===== src/rtl/mem_arbiter.sv =====
// mem_arbiter: shares one single-port memory between two requesters (M0 = CPU,
// M1 = loader/DMA). One transaction in flight at a time; round-robin or fixed
// M0 priority. Memory read data returns RD_LAT cycles after the read strobe.
//
// Ports
//   clk, rst                  clock (rising edge), async active-low reset
//   mX_req_i/we_i/addr_i/wdata_i  request from master X, held until mX_gnt_o
//   mX_gnt_o                  one-cycle pulse: request issued to memory
//   mX_rvalid_o, mX_rdata_o   one-cycle read-return pulse and read data
//   memread_o/memwrite_o      memory strobes (asserted only in ACCESS)
//   memaddr_o/memwdata_o      latched address / write data of the winner
//   memrdata_i                memory read data, valid RD_LAT cycles after read
//   busy_o                    high whenever a transaction is in progress
module mem_arbiter #(
  parameter int DW      = 32,
  parameter int AW      = 32,
  parameter int RD_LAT  = 1,
  parameter int PRIO_M0 = 0
) (
  input  logic          clk,
  input  logic          rst,
  input  logic          m0_req_i,
  input  logic          m0_we_i,
  input  logic [AW-1:0] m0_addr_i,
  input  logic [DW-1:0] m0_wdata_i,
  output logic          m0_gnt_o,
  output logic          m0_rvalid_o,
  output logic [DW-1:0] m0_rdata_o,
  input  logic          m1_req_i,
  input  logic          m1_we_i,
  input  logic [AW-1:0] m1_addr_i,
  input  logic [DW-1:0] m1_wdata_i,
  output logic          m1_gnt_o,
  output logic          m1_rvalid_o,
  output logic [DW-1:0] m1_rdata_o,
  output logic          memread_o,
  output logic          memwrite_o,
  output logic [AW-1:0] memaddr_o,
  output logic [DW-1:0] memwdata_o,
  input  logic [DW-1:0] memrdata_i,
  output logic          busy_o
);

  localparam int CW = (RD_LAT > 1) ? $clog2(RD_LAT) : 1;

  typedef enum logic [1:0] {S_IDLE, S_ACCESS, S_WAIT, S_RESP} state_e;

  state_e        state_q, state_d;
  logic          win_q, win_d;     // 0 = M0, 1 = M1
  logic          last_q, last_d;   // master granted most recently
  logic          we_q, we_d;
  logic [AW-1:0] addr_q, addr_d;
  logic [DW-1:0] wdata_q, wdata_d;
  logic [CW-1:0] cnt_q, cnt_d;
  logic [DW-1:0] rdata0_q, rdata0_d;
  logic [DW-1:0] rdata1_q, rdata1_d;

  always_ff @(posedge clk or negedge rst) begin
    if (!rst) begin
      state_q  <= S_IDLE;
      win_q    <= 1'b0;
      last_q   <= 1'b1;              // M0 wins the first tie
      we_q     <= 1'b0;
      addr_q   <= '0;
      wdata_q  <= '0;
      cnt_q    <= '0;
      rdata0_q <= '0;
      rdata1_q <= '0;
    end else begin
      state_q  <= state_d;
      win_q    <= win_d;
      last_q   <= last_d;
      we_q     <= we_d;
      addr_q   <= addr_d;
      wdata_q  <= wdata_d;
      cnt_q    <= cnt_d;
      rdata0_q <= rdata0_d;
      rdata1_q <= rdata1_d;
    end
  end

  always_comb begin
    state_d  = state_q;
    win_d    = win_q;
    last_d   = last_q;
    we_d     = we_q;
    addr_d   = addr_q;
    wdata_d  = wdata_q;
    cnt_d    = cnt_q;
    rdata0_d = rdata0_q;
    rdata1_d = rdata1_q;
    case (state_q)
      S_IDLE: begin
        if (m0_req_i || m1_req_i) begin
          // a lone requester always wins; a tie goes to M0 under fixed
          // priority, otherwise to whichever master was not granted last
          if (m0_req_i && m1_req_i)
            win_d = (PRIO_M0 != 0) ? 1'b0 : ~last_q;
          else
            win_d = m1_req_i;
          last_d  = win_d;
          we_d    = win_d ? m1_we_i    : m0_we_i;
          addr_d  = win_d ? m1_addr_i  : m0_addr_i;
          wdata_d = win_d ? m1_wdata_i : m0_wdata_i;
          state_d = S_ACCESS;
        end
      end
      S_ACCESS: begin
        cnt_d = CW'(RD_LAT - 1);
        if (we_q)             state_d = S_IDLE;
        else if (RD_LAT == 1) state_d = S_RESP;
        else                  state_d = S_WAIT;
      end
      S_WAIT: begin
        if (cnt_q == CW'(1)) state_d = S_RESP;
        else                 cnt_d   = cnt_q - CW'(1);
      end
      S_RESP: begin
        if (win_q) rdata1_d = memrdata_i;
        else       rdata0_d = memrdata_i;
        state_d = S_IDLE;
      end
      default: state_d = S_IDLE;
    endcase
  end

  // All control outputs decode directly from state registers.
  assign busy_o      = (state_q != S_IDLE);
  assign memread_o   = (state_q == S_ACCESS) && !we_q;
  assign memwrite_o  = (state_q == S_ACCESS) &&  we_q;
  assign memaddr_o   = addr_q;
  assign memwdata_o  = wdata_q;
  assign m0_gnt_o    = (state_q == S_ACCESS) && !win_q;
  assign m1_gnt_o    = (state_q == S_ACCESS) &&  win_q;
  assign m0_rvalid_o = (state_q == S_RESP)   && !win_q;
  assign m1_rvalid_o = (state_q == S_RESP)   &&  win_q;

  // Memory data is only valid during RESP, so it is forwarded that cycle and
  // held in the per-master register afterwards.
  assign m0_rdata_o  = m0_rvalid_o ? memrdata_i : rdata0_q;
  assign m1_rdata_o  = m1_rvalid_o ? memrdata_i : rdata1_q;

endmodule


===== config.mk =====
export PLATFORM = asap7
export DESIGN_NAME = mem_arbiter
export DESIGN_NICKNAME = d
export VERILOG_FILES = /design/src/rtl/mem_arbiter.sv
export SDC_FILE = /design/constraint.sdc
export NUM_CORES = 1
export LEC_CHECK = 0
export BUFFER_PORTS_ARGS = -buffer_cell BUFx2_ASAP7_75t_R
export CAP_MARGIN = 20
export CELL_PAD_IN_SITES_DETAIL_PLACEMENT = 1
export CELL_PAD_IN_SITES_GLOBAL_PLACEMENT = 1
export CORE_AREA = 1.2 1.2 16.2 16.4
export CORNER = TC
export DETAILED_ROUTE_END_ITERATION = 8
export DIE_AREA = 0 0 17.4 17.6
export GPL_ROUTABILITY_DRIVEN = 0
export PLACE_DENSITY_LB_ADDON = 0.15
export SYNTH_ARGS = -nofsm -noshare
export SYNTH_HDL_FRONTEND = slang
export SYNTH_SLANG_ARGS = --single-unit

===== constraint.sdc =====
# times in ps, capacitances in fF
create_clock -name clk -period 470 [get_ports clk]
set_clock_uncertainty 5 [all_clocks]
set_input_delay 70.5 -clock clk [delete_from_list [all_inputs] [get_ports clk]]
set_output_delay 70.5 -clock clk [all_outputs]
set_load 3 [all_outputs]

* Word level (Yosys, flattened, before mapping)
Index checks and enable logic that the tools add are counted.
** Storage, ports and cells
- Input bits :: 166
- Register bits after elaboration :: 134
** Cells by class
- $add $sub $neg :: 1
- Equality and inequality tests :: 5
- Reduce and logical (&&, ||, !) cells :: 17
- Muxes and demuxes :: 14
- Bitwise operators :: 2
** Operators with widths (number)
- 32-bit two-way mux :: 4
- 2-bit one-hot mux with 4 select lines :: 1
- 2-bit AND reduction :: 4
- 1-bit logical AND :: 7
- 2-bit two-way mux :: 3
- 1-bit two-way mux :: 5
- 2-bit equality test, second input constant :: 2
- 2-bit inequality test, second input constant :: 2
- 2-bit nonzero test :: 2
- 2-bit by 1-bit equality test with 1-bit output, second input constant :: 1
- 1-bit logical NOT :: 2
- 2-bit logical NOT :: 1
- 1-bit NOT :: 2
- 1-bit one-hot mux with 2 select lines :: 1
- 1-bit logical OR :: 1
- 1-bit subtractor, second input constant :: 1

* Longest topological paths before layout
Gate-level depths: netlist (run 1).
- Depth in word-level cells :: 5
- Mapped depth :: 6
- Mapped depth without buffers :: 4

* Worst setup path before layout (run 1)
OpenSTA, ideal clock, no wires.
- Path type :: register -> output
- From :: reg state_q[1]
- To :: out m0_rdata_o[10]
- Slack :: 171.9 ps
- Required time :: 394.5 ps
- Arrival time :: 222.6 ps
- Stages on the path, launching flop included :: 7
- Path through :: DFFASRHQNx1 INVx1 AND3x1 BUFx6f BUFx12f NOR2x1 AO21x1
** On the way
- Word-level cells in the longest chain between the ends :: 3
** Ends and longest elaborated chain
- from (decl) :: RTL line 48 : state_e state_q, state_d;
- from (signal assigned) :: RTL line 70 : state_q <= state_d;
- 2-bit equality test :: RTL line 135 : assign m0_rvalid_o = (state_q == S_RESP) && !win_q;
- 1-bit logical AND :: RTL line 135
- 32-bit two-way mux :: RTL line 140 : assign m0_rdata_o = m0_rvalid_o ? memrdata_i : rdata0_q;
- to (decl) :: RTL line 28 : output logic [DW-1:0] m0_rdata_o,
No other way between the ends.

* Final worst setup path (run 1)
- From :: reg state_q[0]
- To :: out m0_rdata_o[20]
Same word-level chain as after synthesis.

==> impl_metrics.ini, run 1 <==
[outcome]
status = finished, final reports clean

[final_layout]
fin_nets = 1179
final_core_util = 0.565
diodes = 0
fin_cells = 1136
drive_gt1_frac = 0.467
areaGrowthSynthToFinish_pct = 35.7
final_cell_mix = BUFx2, DFFASRHQNx1, TIEHIx1
fill_cells = 1672
layout_commonest_cell = BUFx2

[drt]
via_per_inst = 6.30
wl_um = 2490
first_iter_violations = 141
wl_per_cell_um = 2.19
ant_nets = 0
via_count = 7153
firstDrtPassIters = 3
drcViolationCount = 0

[clock_tree]
cts-resized-gates = 0
clockBufferDepth = 2
htree_levels = 4
clockRootBuffer = BUFx4
cts_tree = done
clk_pin_slew_ps = 16
cts_buffers = 17
clock-sinks = 134
clk_latency_ps = 83

[worst_setup_path]
worst-path-max-fanout = 65
critical_path_class = register to output port
crit_arrival_ps = 383
start_kind = register
critical_path.endpoint_type = output port
crit_required_ps = 395

[yosys]
synth-compound-area-share = 0.233
synthCells = 592
synth.top_cell.area_share = 0.549
synth_adder_area_share = 0
yosys.area_share.simple = 0.136
syn_area_um2 = 92.6
synth_cell_types = 23
synth_xor_area_frac = 0
synth_area_leaders = DFFASRHQNx1, AO21x1, OA22x2
synth_comb_area_leader = compound AO/OA/AOI/OAI gates
synth_seq_area_share = 0.549
yosysTopAreaCell = DFFASRHQNx1
synth-seq-cells = 134
syn_area_per_cell_um2 = 0.156
yosys_warnings = 1

[sta]
fin_ws_ps = 11.7
setup_viol = 0
fin_crit_sh = 0.975
layout_min_cycle_time_ps = 458
tns_ps = 0
fmax_mhz = 2180
holdWs_ps = 5.80
slew_headroom = 0.200
rsz0062_at_grt = no
maxSlewViolCount = 0
hold_viol = 0
tightest_slew_ps = 256

[global_route]
grt_max_degree = 80
grt_use_m2 = 0.202
grt_pass1_wl_um = 3770
top_usage_layer = M2
grt_overflow = 0
grt.m4_usage = 0.0622
grt_usage = 0.0982
grt_pass1_vias = 7012
grt_util_m3 = 0.174

[floorplanning]
die_area_um2 = 306
die_w_um = 17.4
initial_utilization = 0.417
die_y_um = 17.6
io_pins = 301
row_count = 55
coreArea_um2 = 222

[flow_run]
cap_violations = 0

[placed_design]
io_buffer_count = 300
dp_hpwl_um = 1870
place_ws_ps = 117
dp.cells = 1101

[power]
total_leakage_power_nw = 83.1
irDropWorstVdd_mv = 3.86
powerDensity_mw_per_mm2 = 15600

[min_path]
hp-class = input pin to register
==> sequential cells by signal, summed over array words and instances, names as in the netlist <==
name,flops
memaddr_o,32
memwdata_o,32
rdata0_q,32
rdata1_q,32
state_q,2
cnt_q,1
last_q,1
we_q,1
win_q,1
==> logic make-up (layout without fill, tap and decap cells) <==
logic type | Yosys count | count (layout)
other | 1 | 134
AOI/OAI and AO/OA | 202 | 202
buffers and inverters | 112 | 413
and+or+nand+nor | 143 | 143
DFF | 134 | 134
==> timing repair <==
action                                 4_1_cts  5_1_grt
hold buffers                                 0        1
endpoints found under the hold margin        0        1
setup buffers                                0        2
setup endpoints to repair                    0        8
==> area by class of cell <==
class / count / area, um2 / area share
inverters: 70 / 3.08 / 0.0245
clock buffers: 20 / 3.85 / 0.0307
multi-input cells: 345 / 34.2 / 0.272
clock inverters: 12 / 1.34 / 0.0107
flip-flops and latches: 134 / 50.8 / 0.405
well taps: 110 / 3.21 / 0.0255
tie cells: 134 / 5.86 / 0.0467
repair buffers: 311 / 23.3 / 0.185
==> path summary, 6_finish.rpt <==
kind / startpoint / end / slack (ps) / depth (start not counted)
worst max register to register: state_q[1] / memaddr_o[10] / 164 / 6
min in group asynchronous: rst / memwdata_o[31] / 14 / 2
worst max-delay path: state_q[0] / m0_rdata_o[20] / 12 / 6
max in group asynchronous: rst / rdata1_q[11] / 300 / 3
worst min register to register: we_q / we_q / 61 / 1
worst min-delay path: m1_we_i / we_q / 6 / 3
==> synth_stat cells (all sizes together) <==
| library cell | instances |
|---|---|
| NAND2 | 2 |
| OA21 | 2 |
| AO21 | 131 |
| NOR2 | 66 |
| AND3 | 5 |
| AOI21 | 1 |
| AOI22 | 1 |
| INV | 70 |
| OR2 | 2 |
| BUF | 42 |
| AND2 | 67 |
| OAI21 | 2 |
| OA22 | 64 |
| DFFASRHQN | 134 |
| TIEHI | 1 |
| AO32 | 1 |
| OR3 | 1 |
==> critical path, stage by stage (launching register included) <==
cell and delay [ps]:
DFFASRHQNx1 73, INVx2 27, AND3x1 31, BUFx6f 38, NOR2x1 27, AO21x1 31, BUFx2 28
==> stage by stage <==
stage,cell area [um2],total power (W)
detailed placement,120,0.00165
global placement,120,0.00164
global route,126,0.00204
floorplan,98.4,0.00137
finish,126,0.00196
CTS,125,0.00198
==> routing by layer <==
layer	wire length [um]	up-vias
M5	213	0
M7	0	-
M1	-	2657
M3	1060	507
M6	0	0
M2	882	3794
M4	333	195
==> where the power goes <==
| group | switching (W) | internal [W] | total, W |
|---|---|---|---|
| logic | 0.000538 | 0.000455 | 0.000993 |
| clock network | 0.000150 | 0.000182 | 0.000332 |
| registers | 0.0000628 | 0.000576 | 0.000638 |
| total | 0.000750 | 0.00121 | 0.00196 |
(Power assumes the default switching activity.)
==> run 2: changes to the inputs <==
==> constraint.sdc (replaced) <==
# times in ps, capacitances in fF
create_clock -name clk -period 470 [get_ports clk]
set_clock_uncertainty 5 [all_clocks]
set_input_delay 94 -clock clk [delete_from_list [all_inputs] [get_ports clk]]
set_output_delay 94 -clock clk [all_outputs]
set_load 3 [all_outputs]
==> run 2 against run 1 <==
  * Sequential power barely moved
  * Worst hold slack improved by 13 ps
  * Non-clock buffer count rose by 2
  * Worst setup slack got worse by 7.3 ps
  * Largest cell class unchanged
  * Via count rose by 1.0%
  * Total power barely moved
  * Clock power fell by 3%
==> impl_metrics.ini, run 2 (synthesized netlist as in run 1, its figures left out) <==
[worst_setup_path]
worst-path-max-fanout = 65
max_stage_delay_ps = 72
crit_required_ps = 371
start_kind = register
r2r_end = memaddr_o[4]
cp_top_family = buffers and inverters
crit_arrival_ps = 367
rr_worst_depth = 5
critical_path.endpoint_type = output port
crit_chain = INVx2 > AND3x1 > BUFx10 > NOR2x1 > AO21x1 > BUFx2
critical_path_class = register to output port
rrSetupSlack_ps = 154
crit_slowest_cell = DFFASRHQNx1
crit_buf_inv = 3
r2r_start = state_q[1]

[drt]
ant_nets = 0
via_count = 7227
firstDrtPassIters = 4
via_per_inst = 6.36
wl_per_cell_um = 2.22
drcViolationCount = 0
wl_um = 2520
first_iter_violations = 166

[clock_tree]
htree_levels = 4
clockBufferDepth = 2
cts_tree = done
cts_buffers = 17
clockRootBuffer = BUFx4
clk_latency_ps = 83
clk_pin_slew_ps = 16
clock-sinks = 134

[final_layout]
fin_cells = 1137
fin_nets = 1181
diodes = 0
areaGrowthSynthToFinish_pct = 35.8
fill_cells = 1660
multiInputGateArea_um2 = 34.2
drive_gt1_frac = 0.468
layout_commonest_cell = BUFx2
final_cell_mix = BUFx2, DFFASRHQNx1, TIEHIx1
seq_area_um2 = 50.8
stdcell_area_um2 = 126

[sta]
fmax_mhz = 2150
slew_headroom = 0.267
holdWs_ps = 18.7
setup_viol = 0
fin_crit_sh = 0.991
layout_min_cycle_time_ps = 466
maxSlewViolCount = 0
hold_viol = 0
tightest_slew_ps = 235
fin_ws_ps = 4.31

[global_route]
grt_max_degree = 71
grt_pass1_vias = 7088
grt_overflow = 0
grt_usage = 0.0988
grt_pass1_wl_um = 3820

[power]
p_switching_w = 0.000754
combPwrFrac = 0.511
swShare = 0.384
clockPowerShare = 0.164
irDropWorstVdd_mv = 3.65
total_leakage_power_nw = 83.5
seqPwrFrac = 0.325
p_int_w = 0.00121
powerDensity_mw_per_mm2 = 15600

[floorplanning]
die_y_um = 17.6
io_pins = 301
die_area_um2 = 306
row_count = 55
initial_utilization = 0.417
die_w_um = 17.4
coreArea_um2 = 222

[outcome]
status = finished, final reports clean

[placed_design]
io_buffer_count = 300
dp_hpwl_um = 1890
placed_area_um2 = 120
place_ws_ps = 95.8
dp.cells = 1102

[min_path]
hp-class = input pin to asynchronous set/reset pin

[flow_run]
cap_violations = 0
## run 2: cell types whose count changed in the layout (fill, tap and decap cells not counted)
cell    delta
BUFx3      +4
BUFx6f     -4
BUFx10     +2
BUFx2      -2
INVx4      +1
INVx5      +1
INVx6      -1
NOR2x1     -1
NOR2x2     +1
## run 2: worst max-delay path by stage
stage / startpoint / end / slack (ps) / cells after the start
global route: state_q[0] / m0_rdata_o[19] / -0.6 / 7
finish: state_q[0] / m1_rdata_o[20] / 4 / 6
global placement: state_q[1] / m1_rdata_o[21] / 103 / 6
CTS: state_q[1] / m1_rdata_o[11] / 5 / 6
floorplan: state_q[1] / m0_rdata_o[10] / 148 / 6
detailed placement: state_q[1] / m1_rdata_o[11] / 96 / 6
## run 2: metal layers
layer	GRT usage	wire length (um)	vias to the layer above	share of wire
M7	0	0	-	0
M1	-	-	2660	-
M4	0.0627	368	181	0.15
M6	0	0	0	0
M2	0.197	847	3853	0.34
M3	0.183	1100	533	0.44
M5	0.0484	206	0	0.082
## run 2: stage by stage
| step | total power (W) | utilization | setup TNS (ps) |
|---|---|---|---|
| floorplan | 0.00137 | - | 0 |
| global placement | 0.00164 | 0.541 | 0 |
| detailed placement | 0.00165 | 0.541 | 0 |
| CTS | 0.00197 | 0.564 | 0 |
| global route | 0.00204 | 0.566 | -0.612 |
| finish | 0.00196 | 0.566 | 0 |
## run 2: worst register-to-register path: stages, from the launching register on
cell and delay [ps]:
DFFASRHQNx1 62, BUFx3 28, AND2x4 23, OA21x2 72
BUFx6f 69, OA22x2 37
## run 2: repair_timing
| action | in CTS | in global routing |
|---|---|---|
| setup endpoints to repair | 0 | 22 |
| hold buffers | 0 | 0 |
| gates resized for setup | 0 | 3 |
| setup buffers | 0 | 4 |
## run 2: area by class of cell
cell class	instances	area share
sequential	134	0.404
multi-input combinational	345	0.272
timing repair buffer	313	0.187
tie	134	0.0466
clock buffer	18	0.0284
tap	110	0.0255
inverter	70	0.0245
clock inverter	13	0.0112
## run 2: power by group through the flow
stage / Clock [W] / Sequential (W) / Combinational (W)
finish: 0.000322 / 0.000638 / 0.00100
global route: 0.000336 / 0.000647 / 0.00105
CTS: 0.000326 / 0.000641 / 0.00101
detailed placement: 0 / 0.000648 / 0.00100
global placement: 0 / 0.000647 / 0.000996
floorplan: 0 / 0.000640 / 0.000728
==> run 3: changes to the inputs <==
--- a/config.mk
+++ b/config.mk
@@ -5,14 +5,15 @@
 export SDC_FILE = /design/constraint.sdc
 export NUM_CORES = 1
 export LEC_CHECK = 0
+export ABC_AREA = 1
 export BUFFER_PORTS_ARGS = -buffer_cell BUFx2_ASAP7_75t_R
 export CAP_MARGIN = 20
 export CELL_PAD_IN_SITES_DETAIL_PLACEMENT = 1
 export CELL_PAD_IN_SITES_GLOBAL_PLACEMENT = 1
-export CORE_AREA = 1.2 1.2 16.2 16.4
+export CORE_AREA = 1.2 1.2 16.9 17.1
 export CORNER = TC
 export DETAILED_ROUTE_END_ITERATION = 8
-export DIE_AREA = 0 0 17.4 17.6
+export DIE_AREA = 0 0 18.1 18.3
 export GPL_ROUTABILITY_DRIVEN = 0
 export PLACE_DENSITY_LB_ADDON = 0.15
 export SYNTH_ARGS = -nofsm -noshare
==> run 3 against run 2 <==
  * Clock power is 3% higher
  * Utilization is 0.085 points lower
  * Global-route usage hardly changed
  * Synthesized cell count is 18% higher
  * Final area is 9.9% higher
  * Sequential power is 2% higher
  * Highest routed layer unchanged
  * Cell count is 9.9% higher
  * Flip-flop and latch count stayed put
  * Via count is 9.5% higher
  * Register-to-register slack better by 10 ps
  * Largest power group unchanged
==> impl_metrics.ini, run 3 <==
[worst_setup_path]
crit_required_ps = 371
worst-path-max-fanout = 65
crit_arrival_ps = 346
critical_path.endpoint_type = output port
start_kind = register
critical_path_class = register to output port

[global_route]
grt_max_degree = 70
grt_pass1_vias = 7780
top_usage_layer = M2
grt_usage = 0.0991
grt_use_m2 = 0.198
grt_util_m3 = 0.181
grt_overflow = 0
grt.m4_usage = 0.0595
grt_pass1_wl_um = 4160

[final_layout]
drive_gt1_frac = 0.344
final_cell_mix = BUFx2, OAI21x1, DFFASRHQNx1, TIEHIx1, NOR2x1
fin_cells = 1249
diodes = 0
fin_nets = 1286
areaGrowthSynthToFinish_pct = 33.4
layout_commonest_cell = BUFx2
stdcell_area_um2 = 138

[clock_tree]
htree_levels = 4
clk_pin_slew_ps = 16
clockBufferDepth = 2
cts_buffers = 17
clock-sinks = 134
cts_tree = done
ctsHoldBuffers = 0
clk_latency_ps = 82
clockRootBuffer = BUFx4

[yosys]
syn_area_um2 = 104
yosys.area_share.simple = 0.175
yosys_warnings = 1
synthFlopType = DFFASRHQNx1
synth_xor_area_frac = 0
yosysTopAreaCell = DFFASRHQNx1
synthTopCellsByCount = OAI21x1, DFFASRHQNx1, NOR2x1, INVx1, BUFx2
synthArstFlopShare = 1.00
synth-compound-area-share = 0.264
synth_adder_area_share = 0
synth_area_leaders = DFFASRHQNx1, OAI21x1, NOR2x1
synth.most_common_cell = OAI21x1
synth_seq_area_share = 0.491
synthCells = 699
synth_cell_types = 20
synth.top_cell.area_share = 0.491
syn_area_per_cell_um2 = 0.148
synth-seq-cells = 134
synth_comb_area_leader = compound AO/OA/AOI/OAI gates

[drt]
via_per_inst = 6.34
ant_nets = 0
wl_um = 2710
firstDrtPassIters = 2
first_iter_violations = 101
via_count = 7915
wl_per_cell_um = 2.17
drcViolationCount = 0

[floorplanning]
die_area_um2 = 331
coreArea_um2 = 244
row_count = 58
die_w_um = 18.1
die_y_um = 18.3
io_pins = 301
initial_utilization = 0.424

[sta]
tightest_slew_ps = 245
setup_viol = 0
tns_ps = 0
rsz0062_at_grt = no
layout_min_cycle_time_ps = 445
fin_crit_sh = 0.947
holdWs_ps = 24.0
maxSlewViolCount = 0
hold_viol = 0
slew_headroom = 0.235
fmax_mhz = 2250

[placed_design]
dp_hpwl_um = 2060
dp.cells = 1214
io_buffer_count = 300
placed_area_um2 = 132

[min_path]
hp-class = input pin to asynchronous set/reset pin

[outcome]
status = finished, final reports clean

[power]
irDropWorstVdd_mv = 5.18
total_leakage_power_nw = 89.2
powerDensity_mw_per_mm2 = 15500

[flow_run]
cap_violations = 0
-- run 3: final timing paths --
| kind | cells after the start | startpoint | to | slack [ps] |
|---|---|---|---|---|
| max reg2reg | 5 | state_q[1] | memaddr_o[15] | 165 |
| min reg2reg | 1 | rdata0_q[28] | rdata0_q[28] | 48 |
| min in group clk | 3 | m1_addr_i[5] | memaddr_o[5] | 26 |
| min | 1 | rst | rdata0_q[16] | 24 |
| max | 5 | win_q | m1_rdata_o[4] | 25 |
| max in group asynchronous | 2 | rst | memwdata_o[24] | 307 |
-- run 3: per-stage QoR --
step           power [W]  worst slack (ps)   util
6_report         0.00213              24.8  0.565
5_1_grt          0.00223              9.92  0.565
4_1_cts          0.00215              3.08  0.564
3_5_place_dp     0.00182              92.0  0.542
3_3_place_gp     0.00181              98.8  0.542
2_1_floorplan    0.00149               134      -
-- run 3: layer usage --
| metal | vias to the layer above | routed length (um) |
|---|---|---|
| M6 | 0 | 0 |
| M3 | 538 | 1220 |
| M1 | 2932 | - |
| M2 | 4241 | 874 |
| M5 | 0 | 243 |
| M4 | 204 | 367 |
| M7 | - | 0 |
-- run 3: layout make-up --
cell class / instances / area, um2
clock inverter: 12 / 1.53
tap: 116 / 3.38
sequential: 134 / 50.8
inverter: 74 / 3.30
multi-input combinational: 440 / 45.4
fill: 1811 / 106
timing repair buffer: 319 / 24.0
tie: 134 / 5.86
clock buffer: 20 / 3.85
-- run 3: timing repair --
action,4_1_cts,5_1_grt
endpoints found under the setup margin,0,20
setup buffers,0,3
gates resized for setup,0,1
-- run 3: critical path, stage by stage (launching register included) --
cell and delay, ps:
DFFASRHQNx1 78, OR3x1 41, BUFx6f 43, AND2x2 42, NOR2x1 13, BUFx2 27
-- run 3: logic make-up (layout without fill, tap and decap cells) --
kind of cell    count (synthesis)  count (layout)
compound gates                234             234
buf+inv                       124             425
flops                         134             134
other cells                     1             134
simple gates                  206             206
-- run 3: report_power, final --
part / internal (W) / switching (W)
sequential: 0.000590 / 0.0000597
clock: 0.000182 / 0.000151
combinational: 0.000415 / 0.000738
total: 0.00119 / 0.000948
